`src/rtl/mem_pkg.sv`:
```
// Shared types and constants for the MEM-stage data-memory access unit.
package mem_pkg;

  typedef enum logic [1:0] {
    StIdle,
    StReq,
    StWait,
    StDone
  } mem_state_e;

  localparam logic [2:0] F3_B  = 3'b000;
  localparam logic [2:0] F3_H  = 3'b001;
  localparam logic [2:0] F3_W  = 3'b010;
  localparam logic [2:0] F3_BU = 3'b100;
  localparam logic [2:0] F3_HU = 3'b101;

  localparam int unsigned RW_STORE_BIT = 3;

  // True when funct3 is a legal load/store encoding and the offset is naturally aligned.
  function automatic logic access_legal(input logic we, input logic [2:0] f3,
                                        input logic [1:0] off);
    logic ok;
    case (f3)
      F3_B:    ok = 1'b1;
      F3_H:    ok = ~off[0];
      F3_W:    ok = (off == 2'b00);
      F3_BU:   ok = ~we;
      F3_HU:   ok = ~we & ~off[0];
      default: ok = 1'b0;
    endcase
    return ok;
  endfunction

endpackage

```
`src/rtl/load_align.sv`:
```
// Load lane select and sign/zero extension of a 32-bit read word.
module load_align
  import mem_pkg::*;
(
  input  logic [31:0] rdata,
  input  logic [1:0]  off,
  input  logic [2:0]  funct3,
  output logic [31:0] result
);

  logic [7:0]  byte_lane;
  logic [15:0] half_lane;

  // Pick the addressed lane, then extend according to funct3.
  always_comb begin
    unique case (off)
      2'd0: byte_lane = rdata[7:0];
      2'd1: byte_lane = rdata[15:8];
      2'd2: byte_lane = rdata[23:16];
      2'd3: byte_lane = rdata[31:24];
      default: byte_lane = rdata[7:0];
    endcase
    half_lane = off[1] ? rdata[31:16] : rdata[15:0];
    case (funct3)
      F3_B:    result = {{24{byte_lane[7]}}, byte_lane};
      F3_H:    result = {{16{half_lane[15]}}, half_lane};
      F3_BU:   result = {24'h0, byte_lane};
      F3_HU:   result = {16'h0, half_lane};
      default: result = rdata;
    endcase
  end

endmodule

```
`src/rtl/mem_access_unit.sv`:
```
// MEM-stage data-memory access unit: req/ready + rvalid bus master with pipeline stall.
// Optional bus timeout enabled by defining MEM_ACCESS_TIMEOUT_EN.
module mem_access_unit
  import mem_pkg::*;
#(
  parameter int unsigned TIMEOUT_CYCLES = 255
) (
  input  logic        CLK,
  input  logic        RST_N,
  input  logic [31:0] EX_ADDR,
  input  logic [31:0] EX_DATA2,
  input  logic [3:0]  EX_READ_WRITE,
  input  logic        EX_DATAMEMSEL,
  output logic        STALL,
  output logic [31:0] LOAD_DATA,
  output logic        LOAD_VALID,
  output logic        ACCESS_FAULT,
  output logic        MEM_REQ,
  output logic        MEM_WE,
  output logic [31:0] MEM_ADDR,
  output logic [31:0] MEM_WDATA,
  output logic [3:0]  MEM_BE,
  input  logic        MEM_READY,
  input  logic        MEM_RVALID,
  input  logic [31:0] MEM_RDATA
);

  mem_state_e  state_q, state_d;
  logic [31:0] addr_q, wdata_q, load_data_q;
  logic [3:0]  be_q;
  logic        we_q, fault_q;
  logic [1:0]  off_q;
  logic [2:0]  f3_q;

  logic        ex_we;
  logic [2:0]  ex_f3;
  logic [1:0]  ex_off;
  logic        start, illegal_req;
  logic [31:0] st_wdata, aligned;
  logic [3:0]  st_be;
  logic        timeout_hit, timed_out, to_set;

  assign ex_we       = EX_READ_WRITE[RW_STORE_BIT];
  assign ex_f3       = EX_READ_WRITE[2:0];
  assign ex_off      = EX_ADDR[1:0];
  assign start       = (state_q == StIdle) & EX_DATAMEMSEL & access_legal(ex_we, ex_f3, ex_off);
  assign illegal_req = (state_q == StIdle) & EX_DATAMEMSEL & ~access_legal(ex_we, ex_f3, ex_off);

  // Store byte enables and lane-replicated write data; loads read the whole word.
  always_comb begin
    st_be    = 4'b1111;
    st_wdata = EX_DATA2;
    if (ex_we) begin
      case (ex_f3)
        F3_B: begin
          st_be    = 4'b0001 << ex_off;
          st_wdata = {4{EX_DATA2[7:0]}};
        end
        F3_H: begin
          st_be    = 4'b0011 << {ex_off[1], 1'b0};
          st_wdata = {2{EX_DATA2[15:0]}};
        end
        default: ;
      endcase
    end
  end

`ifdef MEM_ACCESS_TIMEOUT_EN
  localparam int unsigned CntW = (TIMEOUT_CYCLES < 255) ? 8 : $clog2(TIMEOUT_CYCLES + 1);
  logic [CntW-1:0] cnt_q;
  logic            to_q;

  // cnt_q counts completed REQ/WAIT cycles, so this fires in the last allowed cycle.
  assign timeout_hit = ((state_q == StReq) || (state_q == StWait)) &&
                       ((32'(cnt_q) + 32'd1) >= TIMEOUT_CYCLES);
  assign timed_out   = to_q;

  // Bus wait counter and sticky timeout flag for the current access.
  always_ff @(posedge CLK or negedge RST_N) begin
    if (!RST_N) begin
      cnt_q <= '0;
      to_q  <= 1'b0;
    end else begin
      if (start) begin
        cnt_q <= '0;
        to_q  <= 1'b0;
      end else begin
        if ((state_q == StReq) || (state_q == StWait)) cnt_q <= cnt_q + CntW'(1);
        if (to_set) to_q <= 1'b1;
      end
    end
  end
`else
  logic unused_timeout_cfg;
  assign timeout_hit        = 1'b0;
  assign timed_out          = 1'b0;
  assign unused_timeout_cfg = ^{TIMEOUT_CYCLES, to_set};
`endif

  // Next-state logic; bus completion has priority over a simultaneous timeout.
  always_comb begin
    state_d = state_q;
    to_set  = 1'b0;
    unique case (state_q)
      StIdle: if (start) state_d = StReq;
      StReq: begin
        if (MEM_READY) begin
          state_d = we_q ? StDone : StWait;
        end else if (timeout_hit) begin
          state_d = StDone;
          to_set  = 1'b1;
        end
      end
      StWait: begin
        if (MEM_RVALID) begin
          state_d = StDone;
        end else if (timeout_hit) begin
          state_d = StDone;
          to_set  = 1'b1;
        end
      end
      StDone:  state_d = StIdle;
      default: state_d = StIdle;
    endcase
  end

  // State, latched request fields, fault pulse and load result.
  always_ff @(posedge CLK or negedge RST_N) begin
    if (!RST_N) begin
      state_q     <= StIdle;
      addr_q      <= '0;
      wdata_q     <= '0;
      be_q        <= '0;
      we_q        <= 1'b0;
      off_q       <= '0;
      f3_q        <= '0;
      fault_q     <= 1'b0;
      load_data_q <= '0;
    end else begin
      state_q <= state_d;
      fault_q <= illegal_req;
      if (start) begin
        addr_q  <= {EX_ADDR[31:2], 2'b00};
        wdata_q <= st_wdata;
        be_q    <= st_be;
        we_q    <= ex_we;
        off_q   <= ex_off;
        f3_q    <= ex_f3;
      end
      if ((state_q == StWait) && MEM_RVALID) load_data_q <= aligned;
    end
  end

  load_align u_load_align (
    .rdata  (MEM_RDATA),
    .off    (off_q),
    .funct3 (f3_q),
    .result (aligned)
  );

  assign STALL        = start | (state_q == StReq) | (state_q == StWait);
  assign MEM_REQ      = (state_q == StReq);
  assign MEM_WE       = we_q;
  assign MEM_ADDR     = addr_q;
  assign MEM_WDATA    = wdata_q;
  assign MEM_BE       = be_q;
  assign LOAD_DATA    = load_data_q;
  assign LOAD_VALID   = (state_q == StDone) & ~we_q & ~timed_out;
  assign ACCESS_FAULT = fault_q | ((state_q == StDone) & timed_out);

endmodule

```
`config.mk`:
```
export PLATFORM = asap7
export DESIGN_NAME = mem_access_unit
export DESIGN_NICKNAME = d
export VERILOG_FILES = /design/src/rtl/mem_pkg.sv /design/src/rtl/load_align.sv /design/src/rtl/mem_access_unit.sv
export SDC_FILE = /design/constraint.sdc
export NUM_CORES = 1
export LEC_CHECK = 0
export BUFFER_PORTS_ARGS = -buffer_cell BUFx2_ASAP7_75t_R
export CORE_MARGIN = 1
export CORE_UTILIZATION = 37
export CORNER = WC
export DETAILED_ROUTE_END_ITERATION = 7
export REMOVE_ABC_BUFFERS = 1
export SLEW_MARGIN = 20
export SYNTH_ARGS = -nofsm -noshare
export SYNTH_HDL_FRONTEND = slang
export SYNTH_SLANG_ARGS = --single-unit
```
`constraint.sdc`:
```
# times in ps, capacitances in fF
create_clock -name CLK -period 380 [get_ports CLK]
set_input_delay 76 -clock CLK [delete_from_list [all_inputs] [get_ports CLK]]
set_output_delay 76 -clock CLK [all_outputs]
set_load 0.5 [all_outputs]
```
==> results of run 1 <==
cell type report:
cell class / instances / area (um2)
fill: 1238 / 104.8
sequential: 107 / 40.56
multi-input combinational: 326 / 32.59
timing repair buffer: 282 / 22.32
inverter: 118 / 5.190
tie: 109 / 4.768
tap: 108 / 3.149
clock inverter: 7 / 1.385
clock buffer: 9 / 0.9185
Yosys cell counts (5+ instances only):
cell	instances
DFFASRHQNx1	107
BUFx3	5
OR2x2	8
AND2x2	14
INVx1	118
OA211x2	11
AO21x1	81
NOR2x1	9
AOI22x1	16
AO221x1	16
NAND2x1	22
AOI21x1	13
OA22x2	7
AND3x1	74
OA21x2	44
BUFx2	37
state kept, by name (all words and copies together), names as in the netlist:
name / count
LOAD_DATA: 32
MEM_WDATA: 32
MEM_ADDR: 30
fault_q: 1
MEM_BE: 4
state_q: 2
MEM_WE: 1
f3_q: 3
off_q: 2
routing by layer:
| metal | routed length, um | global-route usage [%] | up-vias |
|---|---|---|---|
| M5 | 86 | 2.927 | 0 |
| M3 | 972 | 17.11 | 395 |
| M1 | - | - | 2576 |
| M6 | 0 | 0 | 0 |
| M4 | 256 | 3.782 | 97 |
| M2 | 824 | 20.64 | 3638 |
| M7 | 0 | 0 | - |
per-stage QoR:
| stage | area [um2] | cells | worst slack, ps | hold WS [ps] | setup TNS [ps] |
|---|---|---|---|---|---|
| floorplan | 82.81 | 660 | -395.7 | 47.75 | -30545 |
| CTS | 110.3 | 1060 | -73.25 | 0.2559 | -1665 |
| finish | 110.9 | 1066 | -61.45 | 6.220 | -1938 |
| global route | 110.9 | 1066 | -76.56 | 0.5795 | -3331 |
| detailed placement | 106.3 | 1032 | -38.48 | 84.03 | -2674 |
| global placement | 106.3 | 1032 | -34.83 | 83.14 | -2290 |
critical path: cells and delay by family (launching register included):
family	cells	cell delay, ps
flip-flops	1	115
buffers and inverters	1	28
AND/OR/NAND/NOR	3	122
timing repair:
action,CTS,global route
pin swaps,23,3
hold endpoints to repair,39,3
endpoints found under the setup margin,92,107
hold buffers,2,3
gates cloned,1,1
setup buffers,10,4
resized for setup,20,8
power breakdown:
| group | internal, mW | switching (mW) | total, mW |
|---|---|---|---|
| combinational | 0.347 | 0.295 | 0.643 |
| sequential | 0.439 | 0.0511 | 0.491 |
| clock | 0.0454 | 0.0987 | 0.144 |
| total | 0.831 | 0.445 | 1.28 |
cell families after synthesis:
kind of cell           Yosys count  share of synthesized area, %
flip-flops                     107                         49.57
other                            2                        0.1069
AO/OA/AOI/OAI                  192                         25.11
buffers and inverters          163                         10.82
AND/OR/NAND/NOR                134                         14.40
worst max-delay path by stage:
stage | start | endpoint
after floorplan | state_q[0]$_DFFE_PN0P_ | MEM_WDATA[16]$_DFFE_PN0P_
after global routing | state_q[1]$_DFFE_PN0P_ | STALL
after global placement | EX_READ_WRITE[0] | MEM_ADDR[9]$_DFFE_PN0P_
after detailed placement | off_q[1]$_DFFE_PN0P_ | LOAD_DATA[31]$_DFFE_PN0P_
final | state_q[1]$_DFFE_PN0P_ | STALL
after CTS | state_q[1]$_DFFE_PN0P_ | STALL
==> metrics.md, run 1 <==
| Metric | Value |
|---|---|
| WP data arrival | `between 300 and 400 ps` |
| ANT cells | `0` |
| Netlist Area Pre-Place | `81.82 um2` |
| Hold Crit Endpoint | `LOAD_DATA[17]$_DFFE_PN0P_` |
| # DRC | `0` |
| WL final | `2.139 mm` |
| Fin worst setup slack | `-61.45 ps` |
| Tot Pwr | `1.277 mW` |
| Yosys reg bits | `107` |
| WL/cell | `2.007 um` |
| Min cycle time layout | `roughly 440 ps` |
| Port Buffers | `just over 200` |
| Tot GR Track Use | `9.015%` |
| Failing checks | `negative setup slack` |
| Synth top area share | `about half` |
| Netlist cell types | `26` |
| Most frequent cells in the layout | `BUFx2 (247), INVx1 (117), DFFASRHQNx1 (107), TIEHIx1 (107), AO21x1 (80)` |
| Crit start category | `register` |
| IO Pins | `210` |
| DR vias | `6706` |
| Slowest stage delay, CP | `between 100 and 150 ps` |
| Synth Instances | `598` |
| Final setup violation count | `84` |
| Outcome | `complete, but fails checks` |
| Number of global-route vias before repair | `6485` |
| Final hold violation count | `0` |
| Worst Path Required | `304 ps` |
| HP Class | `input pin to register` |
| Drt first pass iters | `4` |
| CTS Buf Count | `9` |
| Finished Core Util | `51.40%` |
| Largest net degree at the start of global routing | `43` |
| Register area share after synthesis | `49.57%` |
| Worst-Skew Late Latency | `100 ps` |
| Clock root buffer | `BUFx4` |
| Clock sink total | `107` |
| Clock skew | `8.614 ps` |
| First-pass GRT wire length | `3.286 mm` |
| LEAKAGE | `around 1100 nW` |
| Worst R2R Path Depth | `6` |
| Post-synth ARST share | `100.0%` |
| Area growth syn-to-layout | `35.51%` |
| Clk slew on worst S/H paths | `around 51 ps` |
| Critical R2R Capture | `LOAD_DATA[21]$_DFFE_PN0P_` |
| PwrDens | `around 12000 nW/um2` |
| CTS tree | `done` |
| Yosys top cell by area | `DFFASRHQNx1` |
| GP Congestion | `about 0.56` |
| Vias/cell | `6.291` |
| CTS Buffer Depth | `2` |
| Total congestion overflow | `0` |
| Synth top area cells | `DFFASRHQNx1 (50%), AO21x1 (8.7%), AND3x1 (7.9%)` |
| Share of cells above drive strength 1 | `40.40%` |
| Commonest non-fill, non-tap cell in the layout | `BUFx2` |
| Slew margin rel. | `47.00%` |
| Avg Inst Size Synth | `0.1368 um2` |
| RSZ-0062 raised after global routing | `true` |
| Yosys warnings | `1` |
| Routed Antenna Nets | `0` |
| Internal reg-to-reg setup slack | `-52 ps` |
| Maxcap violations | `0` |
| Worst path slowest cell | `DFFASRHQNx1` |
| Hpwl dp | `1.619 mm` |
| Final #Nets | `1058` |
| Critical-path cell list | `AND3x4 > AND2x4 > OR3x1 > BUFx3` |
| Primary FF master, synth | `DFFASRHQNx1` |
| Hold Path Stages | `3` |
| VDD IR-drop max | `3.391 mV` |
| Fmax | `2265 MHz` |
| Die Wd | `16.87 um` |
| CTS H-Tree Depth | `3` |
| Core area | `215.7 um2` |
| Tightest Pin Transition | `between 150 and 200 ps` |
| Crit share post-route | `116.2%` |
| Die area | `approximately 280 um2` |
| Setup CP Type | `register to output pin` |
| Critical Path End Type | `output pin` |
| Min-Delay Startpoint | `MEM_RDATA[17]` |
| Slew Viols, Final | `0` |
| Initial drt markers | `around 160` |
| Top fanout value on the critical path | `3` |
| R2R Path Start | `off_q[1]$_DFFE_PN0P_` |
| Die Y | `16.87 um` |
| Cell row count | `54` |
| Starting Density | `37.93%` |
Note: power is estimated with default switching activity, not from simulation.
==> inputs of run 2 (changes only) <==
- MAX_ROUTING_LAYER: default -> M5
- PLACE_DENSITY_LB_ADDON: default -> 0.1
==> run 2 against run 1 <==
The flow still finishes with violations (negative setup slack). Non-clock buffer count grew 13. Sequential power is essentially flat. Critical path type unchanged. Largest power group unchanged. Worst hold slack gained 2.5 ps. Cell area grew 1.2%. Setup slack gained 5.2 ps.
==> metrics.md, run 2 (synthesis results as in run 1) <==
| Metric | Value |
|---|---|
| Slew Viols, Final | `0 (unchanged)` |
| CTS Buf Count | `9 (unchanged)` |
| Core area | `215.7 um2 (unchanged)` |
| Number of global-route vias before repair | `6788 (was 6485)` |
| WL final | `2.243 mm (was 2.139 mm)` |
| Clock sink total | `107 (unchanged)` |
| Top fanout value on the critical path | `2 (was 3)` |
| Clock skew | `7.232 ps (was 8.614 ps)` |
| Psw | `452.5 uW (was 444.9 uW)` |
| Initial drt markers | `206 (was 163)` |
| Finished Core Util | `52.03% (was 51.40%)` |
| M4 wire len | `208 um (was 256 um)` |
| Pre-CTS WS | `-37.81 ps (was -38.48 ps)` |
| PwrDens | `11600 nW/um2 (was 11520 nW/um2)` |
| Hpwl dp | `1.689 mm (was 1.619 mm)` |
| Total congestion overflow | `0 (unchanged)` |
| Power share of the clock group | `10.9% (was 11.3%)` |
| HP Class | `input pin to register (unchanged)` |
| Sequential power share | `37.7% (was 38.4%)` |
| Hold Crit Endpoint | `LOAD_DATA[16]$_DFFE_PN0P_ (was LOAD_DATA[17]$_DFFE_PN0P_)` |
| Sw Ratio | `34.76% (was 34.83%)` |
| DR vias | `6965 (was 6706)` |
| Fill count | `1232 (was 1238)` |
| Port Buffers | `207 (unchanged)` |
| Tightest Pin Transition | `120.6 ps (was 169.6 ps)` |
| IO Pins | `210 (unchanged)` |
| Most frequent cells in the layout | `BUFx2 (251), INVx1 (115), DFFASRHQNx1 (107), TIEHIx1 (107), AO21x1 (80) (was BUFx2 (247), INVx1 (117), DFFASRHQNx1 (107), TIEHIx1 (107), AO21x1 (80))` |
| Final setup violation count | `35 (was 84)` |
| Min cycle time layout | `436.3 ps (was 441.5 ps)` |
| Fmax | `2292 MHz (was 2265 MHz)` |
| Starting Density | `37.93% (unchanged)` |
| Worst-Skew Late Latency | `99 ps (was 100 ps)` |
| # DRC | `0 (unchanged)` |
| CTS H-Tree Depth | `3 (unchanged)` |
| LEAKAGE | `1132 nW (was 1095 nW)` |
| ANT cells | `0 (unchanged)` |
| M2 WL | `852 um (was 824 um)` |
| Power Internal | `848.0 uW (was 831.5 uW)` |
| WL/cell | `2.079 um (was 2.007 um)` |
| Crit share post-route | `114.8% (was 116.2%)` |
| Final hold violation count | `0 (unchanged)` |
| Clk slew on worst S/H paths | `49 ps (was 51 ps)` |
| WP data arrival | `360 ps (was 365 ps)` |
| Critical R2R Capture | `LOAD_DATA[21]$_DFFE_PN0P_ (unchanged)` |
| Vias/cell | `6.455 (was 6.291)` |
| CTS tree | `done (unchanged)` |
| Area growth syn-to-layout | `37.17% (was 35.51%)` |
| Fin worst setup slack | `-56.26 ps (was -61.45 ps)` |
| First-pass GRT wire length | `3.421 mm (was 3.286 mm)` |
| Share of cells above drive strength 1 | `42.12% (was 40.40%)` |
| VDD IR-drop max | `3.051 mV (was 3.391 mV)` |
| CTS Buffer Depth | `2 (unchanged)` |
| RSZ-0062 raised after global routing | `true (unchanged)` |
| Clock root buffer | `BUFx4 (unchanged)` |
| Slew margin rel. | `62.32% (was 47.00%)` |
| Worst R2R Path Depth | `6 (unchanged)` |
| Crit start category | `register (unchanged)` |
| Critical Path End Type | `output pin (unchanged)` |
| Commonest non-fill, non-tap cell in the layout | `BUFx2 (unchanged)` |
| Min-Delay Startpoint | `MEM_RDATA[16] (was MEM_RDATA[17])` |
| Logic pwr share | `51.4% (was 50.3%)` |
| Routed Antenna Nets | `0 (unchanged)` |
| Maxcap violations | `0 (unchanged)` |
| R2R Path Start | `off_q[1]$_DFFE_PN0P_ (unchanged)` |
| Hold Path Stages | `3 (unchanged)` |
| Largest net degree at the start of global routing | `31 (was 43)` |
| Cell row count | `54 (unchanged)` |
| Worst Path Required | `304 ps (about the same)` |
| GP Congestion | `0.6079 (was 0.5565)` |
| Drt first pass iters | `4 (unchanged)` |
| M3 Routed Length | `1.057 mm (was 972 um)` |
| Die area | `284.6 um2 (unchanged)` |
| Die Wd | `16.87 um (unchanged)` |
| Tot GR Track Use | `12.23% (was 9.015%)` |
| Final #Nets | `1071 (was 1058)` |
| Setup CP Type | `register to output pin (unchanged)` |
| Outcome | `complete, but fails checks (unchanged)` |
| Die Y | `16.87 um (unchanged)` |
| Internal reg-to-reg setup slack | `-52 ps (about the same)` |
| Failing checks | `negative setup slack (unchanged)` |
run 2: cell count changes in the layout (fill, tap and decap cells not counted), moves of 2 or more:
cell	change
NAND2x1	-8
NAND2x2	+8
BUFx3	+7
BUFx2	+4
INVx4	+3
BUFx5	+2
INVx1	-2
run 2: critical path, stage by stage (launching register included):
cell	delay (ps)
DFFASRHQNx1	109
AND3x4	51
AND2x4	31
OR3x1	41
BUFx3	28
run 2: what timing repair did:
action                                 4_1_cts  5_1_grt
resized for setup                           37       15
pin swaps                                   46        4
setup endpoints to repair                   73      104
hold buffers                                 4        0
setup buffers                               18        4
endpoints found under the hold margin       32        0
gates cloned                                 2        3
run 2: per-layer routing:
layer,part of all wire (%),up-vias,global-route usage (%)
M1,-,2602,-
M2,38,3749,21.19
M3,47,482,18.33
M4,9.3,132,2.743
M5,5.6,0,3.902
M6,0,0,-
M7,0,-,-
run 2: how the worst max path moves through the flow:
| stage | from | endpoint | slack (ps) | cells past startpoint |
|---|---|---|---|---|
| 2_1_floorplan | state_q[0]$_DFFE_PN0P_ | MEM_WDATA[16]$_DFFE_PN0P_ | -396 | 4 |
| 3_3_place_gp | EX_ADDR[0] | off_q[1]$_DFFE_PN0P_ | -35 | 7 |
| 3_5_place_dp | EX_ADDR[0] | off_q[1]$_DFFE_PN0P_ | -38 | 7 |
| 4_1_cts | state_q[1]$_DFFE_PN0P_ | STALL | -67 | 4 |
| 5_1_grt | state_q[1]$_DFFE_PN0P_ | STALL | -74 | 5 |
| 6_report | state_q[1]$_DFFE_PN0P_ | STALL | -56 | 4 |
run 2: area by class of cell:
class	instances	area, um2	area share [%]
sequential	107	40.56	36.14
clock buffer	10	1.094	0.9743
timing repair buffer	295	23.52	20.95
tap	108	3.149	2.806
inverter	118	5.263	4.690
clock inverter	6	0.7873	0.7015
tie	109	4.768	4.248
multi-input combinational	326	33.10	29.49
run 2: power by group through the flow:
stage          Sequential [mW]  Combinational, mW  Clock, mW
4_1_cts                  0.492              0.665      0.144
6_report                 0.491              0.669      0.142
3_3_place_gp             0.498              0.610          0
5_1_grt                  0.497              0.707      0.152
2_1_floorplan            0.505              0.360          0
3_5_place_dp             0.500              0.615          0
run 2: stage by stage:
step | std cells | power [mW] | hold slack [ps] | TNS [ps] | instance area, um2
finish | 1079 | 1.302 | 8.759 | -1145 | 112.2
global route | 1079 | 1.356 | 1.064 | -1508 | 112.2
CTS | 1073 | 1.300 | 4.600 | -1737 | 111.4
detailed placement | 1035 | 1.115 | 84.40 | -2432 | 106.4
global placement | 1035 | 1.109 | 84.39 | -1896 | 106.4
floorplan | 660 | 0.8654 | 47.75 | -30545 | 82.81
==> inputs of run 3 (changes only) <==
- CELL_PAD_IN_SITES_DETAIL_PLACEMENT: default -> 2
- CELL_PAD_IN_SITES_GLOBAL_PLACEMENT: default -> 2
- CORE_UTILIZATION: 37 -> 30
- clock period: 380 -> 390 ps (I/O delays scaled with it)
==> run 3 against run 2 <==
Combinational power is 1% lower. Largest power group unchanged. Worst hold slack better by 0.64 ps. Power is 1.2% lower. The run still ends with negative setup slack unresolved. Register-to-register slack better by 2 ps. First-iteration DRC count is 42% lower. Via count is 1.2% higher. Global-route usage is 0.54 points lower.
==> metrics.md, run 3 (synthesis results as in run 1) <==
| Metric | Value |
|---|---|
| Outcome | `complete, but fails checks (unchanged)` |
| Failing checks | `negative setup slack (unchanged)` |
| Tot Pwr | `1.286 mW (was 1.302 mW)` |
| R2R Path Start | `off_q[1]$_DFFE_PN0P_ (unchanged)` |
| Hold Path Stages | `3 (unchanged)` |
| Initial drt markers | `119 (was 206)` |
| WL final | `2.613 mm (was 2.243 mm)` |
| Placed cell areas | `106.9 um2 (was 106.4 um2)` |
| Logic pwr share | `51.3% (was 51.4%)` |
| M3 Routed Length | `1.301 mm (was 1.057 mm)` |
| RSZ-0062 raised after global routing | `true (unchanged)` |
| Number of global-route vias before repair | `7141 (was 6788)` |
| First-pass GRT wire length | `3.890 mm (was 3.421 mm)` |
| Routed Antenna Nets | `0 (unchanged)` |
| Finished Core Util | `42.87% (was 52.03%)` |
| Clock sink total | `107 (unchanged)` |
| LEAKAGE | `1186 nW (was 1132 nW)` |
| Finished Cell Area | `114.4 um2 (was 112.2 um2)` |
| IO Pins | `210 (unchanged)` |
| WP data arrival | `364 ps (was 360 ps)` |
| Die Wd | `18.51 um (was 16.87 um)` |
| Worst-Skew Late Latency | `100 ps (was 99 ps)` |
| Tightest Pin Transition | `150.3 ps (was 120.6 ps)` |
| M4 wire len | `159 um (was 208 um)` |
| GP Congestion | `0.5875 (was 0.6079)` |
| Pre-CTS WS | `-37.57 ps (was -37.81 ps)` |
| Die Y | `18.51 um (was 16.87 um)` |
| Die area | `342.8 um2 (was 284.6 um2)` |
| Slew Viols, Final | `0 (unchanged)` |
| Final hold violation count | `0 (unchanged)` |
| WL/cell | `2.391 um (was 2.079 um)` |
| CTS H-Tree Depth | `3 (unchanged)` |
| Setup CP Type | `register to output pin (unchanged)` |
| CTS Buffer Depth | `2 (unchanged)` |
| Cell row count | `60 (was 54)` |
| Core area | `266.8 um2 (was 215.7 um2)` |
| Fin worst setup slack | `-51.66 ps (was -56.26 ps)` |
| PwrDens | `11250 nW/um2 (was 11600 nW/um2)` |
| Commonest non-fill, non-tap cell in the layout | `BUFx2 (unchanged)` |
| Min-Delay Startpoint | `MEM_RDATA[22] (was MEM_RDATA[16])` |
| Drt first pass iters | `4 (unchanged)` |
| VDD IR-drop max | `3.866 mV (was 3.051 mV)` |
| CTS tree | `done (unchanged)` |
| Clk slew on worst S/H paths | `50 ps (was 49 ps)` |
| Psw | `451.0 uW (was 452.5 uW)` |
| Internal reg-to-reg setup slack | `-50 ps (was -52 ps)` |
| Crit share post-route | `113.2%` |
| Tot GR Track Use | `11.69% (was 12.23%)` |
| ANT cells | `0 (unchanged)` |
| Crit start category | `register (unchanged)` |
| Vias/cell | `6.451 (was 6.455)` |
| Largest net degree at the start of global routing | `47 (was 31)` |
| DR vias | `7051 (was 6965)` |
| Sw Ratio | `35.06% (was 34.76%)` |
| Most frequent cells in the layout | `BUFx2 (245), INVx1 (115), DFFASRHQNx1 (107), TIEHIx1 (107), AO21x1 (80) (was BUFx2 (251), INVx1 (115), DFFASRHQNx1 (107), TIEHIx1 (107), AO21x1 (80))` |
| Clock root buffer | `BUFx4 (unchanged)` |
| Power Internal | `834.1 uW (was 848.0 uW)` |
| Top sig layer | `M5 (unchanged)` |
| Critical R2R Capture | `LOAD_DATA[16]$_DFFE_PN0P_ (was LOAD_DATA[21]$_DFFE_PN0P_)` |
| Min cycle time layout | `around 440 ps` |
| Power share of the clock group | `11.5% (was 10.9%)` |
| Hpwl dp | `1.940 mm (was 1.689 mm)` |
| Sequential power share | `37.2% (was 37.7%)` |
| Final setup violation count | `97 (was 35)` |
| Critical Path End Type | `output pin (unchanged)` |
| M2 WL | `1.036 mm (was 852 um)` |
| # DRC | `0 (unchanged)` |
| HP Class | `input pin to register (unchanged)` |
| Area growth syn-to-layout | `39.79% (was 37.17%)` |
| Final #Nets | `1073 (was 1071)` |
| Fmax | `2264 MHz` |
| Top fanout value on the critical path | `3 (was 2)` |
| Maxcap violations | `0 (unchanged)` |
| Port Buffers | `207 (unchanged)` |
| Share of cells above drive strength 1 | `41.52% (was 42.12%)` |
| Clock skew | `7.248 ps (was 7.232 ps)` |
| Starting Density | `30.67% (was 37.93%)` |
| CTS Buf Count | `9 (unchanged)` |
| Hold Crit Endpoint | `LOAD_DATA[22]$_DFFE_PN0P_ (was LOAD_DATA[16]$_DFFE_PN0P_)` |
| Slew margin rel. | `53.04% (was 62.32%)` |
| Worst Path Required | `312 ps (was 304 ps)` |
| Total congestion overflow | `0 (unchanged)` |
| Worst R2R Path Depth | `6 (unchanged)` |
## run 3: cell count changes in the layout (fill, tap and decap cells not counted), sizes merged
cell,before,now
INV,123,122
BUF,305,307
CKINVDC,1,2
## run 3: cell type report
type                       count  area [um2]
clock inverter                 6       1.108
sequential                   107       40.56
multi-input combinational    326       32.73
inverter                     118       5.220
tap                          120       3.499
tie                          109       4.768
fill                        1795       152.4
timing repair buffer         297       25.37
clock buffer                  10       1.123
## run 3: critical path, stage by stage, from the launching register on
cell	delay, ps
DFFASRHQNx1	102
BUFx3	39
INVx2	14
AND2x2	36
OR3x1	46
BUFx3	28
## run 3: how the worst max path moves through the flow
stage / from / endpoint / slack, ps / cells after the start
6_report: state_q[1]$_DFFE_PN0P_ / STALL / -52 / 5
5_1_grt: state_q[0]$_DFFE_PN0P_ / STALL / -67 / 4
4_1_cts: state_q[0]$_DFFE_PN0P_ / STALL / -60 / 4
3_5_place_dp: off_q[1]$_DFFE_PN0P_ / LOAD_DATA[16]$_DFFE_PN0P_ / -38 / 6
3_3_place_gp: off_q[1]$_DFFE_PN0P_ / LOAD_DATA[17]$_DFFE_PN0P_ / -24 / 6
2_1_floorplan: state_q[0]$_DFFE_PN0P_ / MEM_WDATA[16]$_DFFE_PN0P_ / -386 / 4
## run 3: metrics by stage
stage	hold slack (ps)	std cells	setup TNS [ps]
final	9.400	1093	-2464
after global routing	2.172	1093	-3466
after CTS	0.7465	1081	-1176
after detailed placement	83.62	1047	-1557
after global placement	82.84	1047	-1068
after floorplan	49.75	660	-29477
## run 3: layer usage
layer,global-route usage (%),up-vias
M1,-,2606
M5,2.711,0
M7,-,-
M6,-,0
M3,18.82,383
M4,2.148,127
M2,20.07,3935
## run 3: repair_timing
item                       4_1_cts  5_1_grt
setup endpoints to repair       52      104
setup buffers                   13        9
hold buffers                     1        1
pin swaps                       28       31
gates resized for setup         41       29
cloned                           6        4
hold endpoints to repair        43        1
## run 3: power by group through the flow
stage / Clock (mW) / Combinational, mW / Sequential, mW
floorplan: 0 / 0.351 / 0.493
global placement: 0 / 0.607 / 0.486
detailed placement: 0 / 0.617 / 0.488
CTS: 0.150 / 0.652 / 0.479
global route: 0.158 / 0.702 / 0.486
finish: 0.148 / 0.660 / 0.478
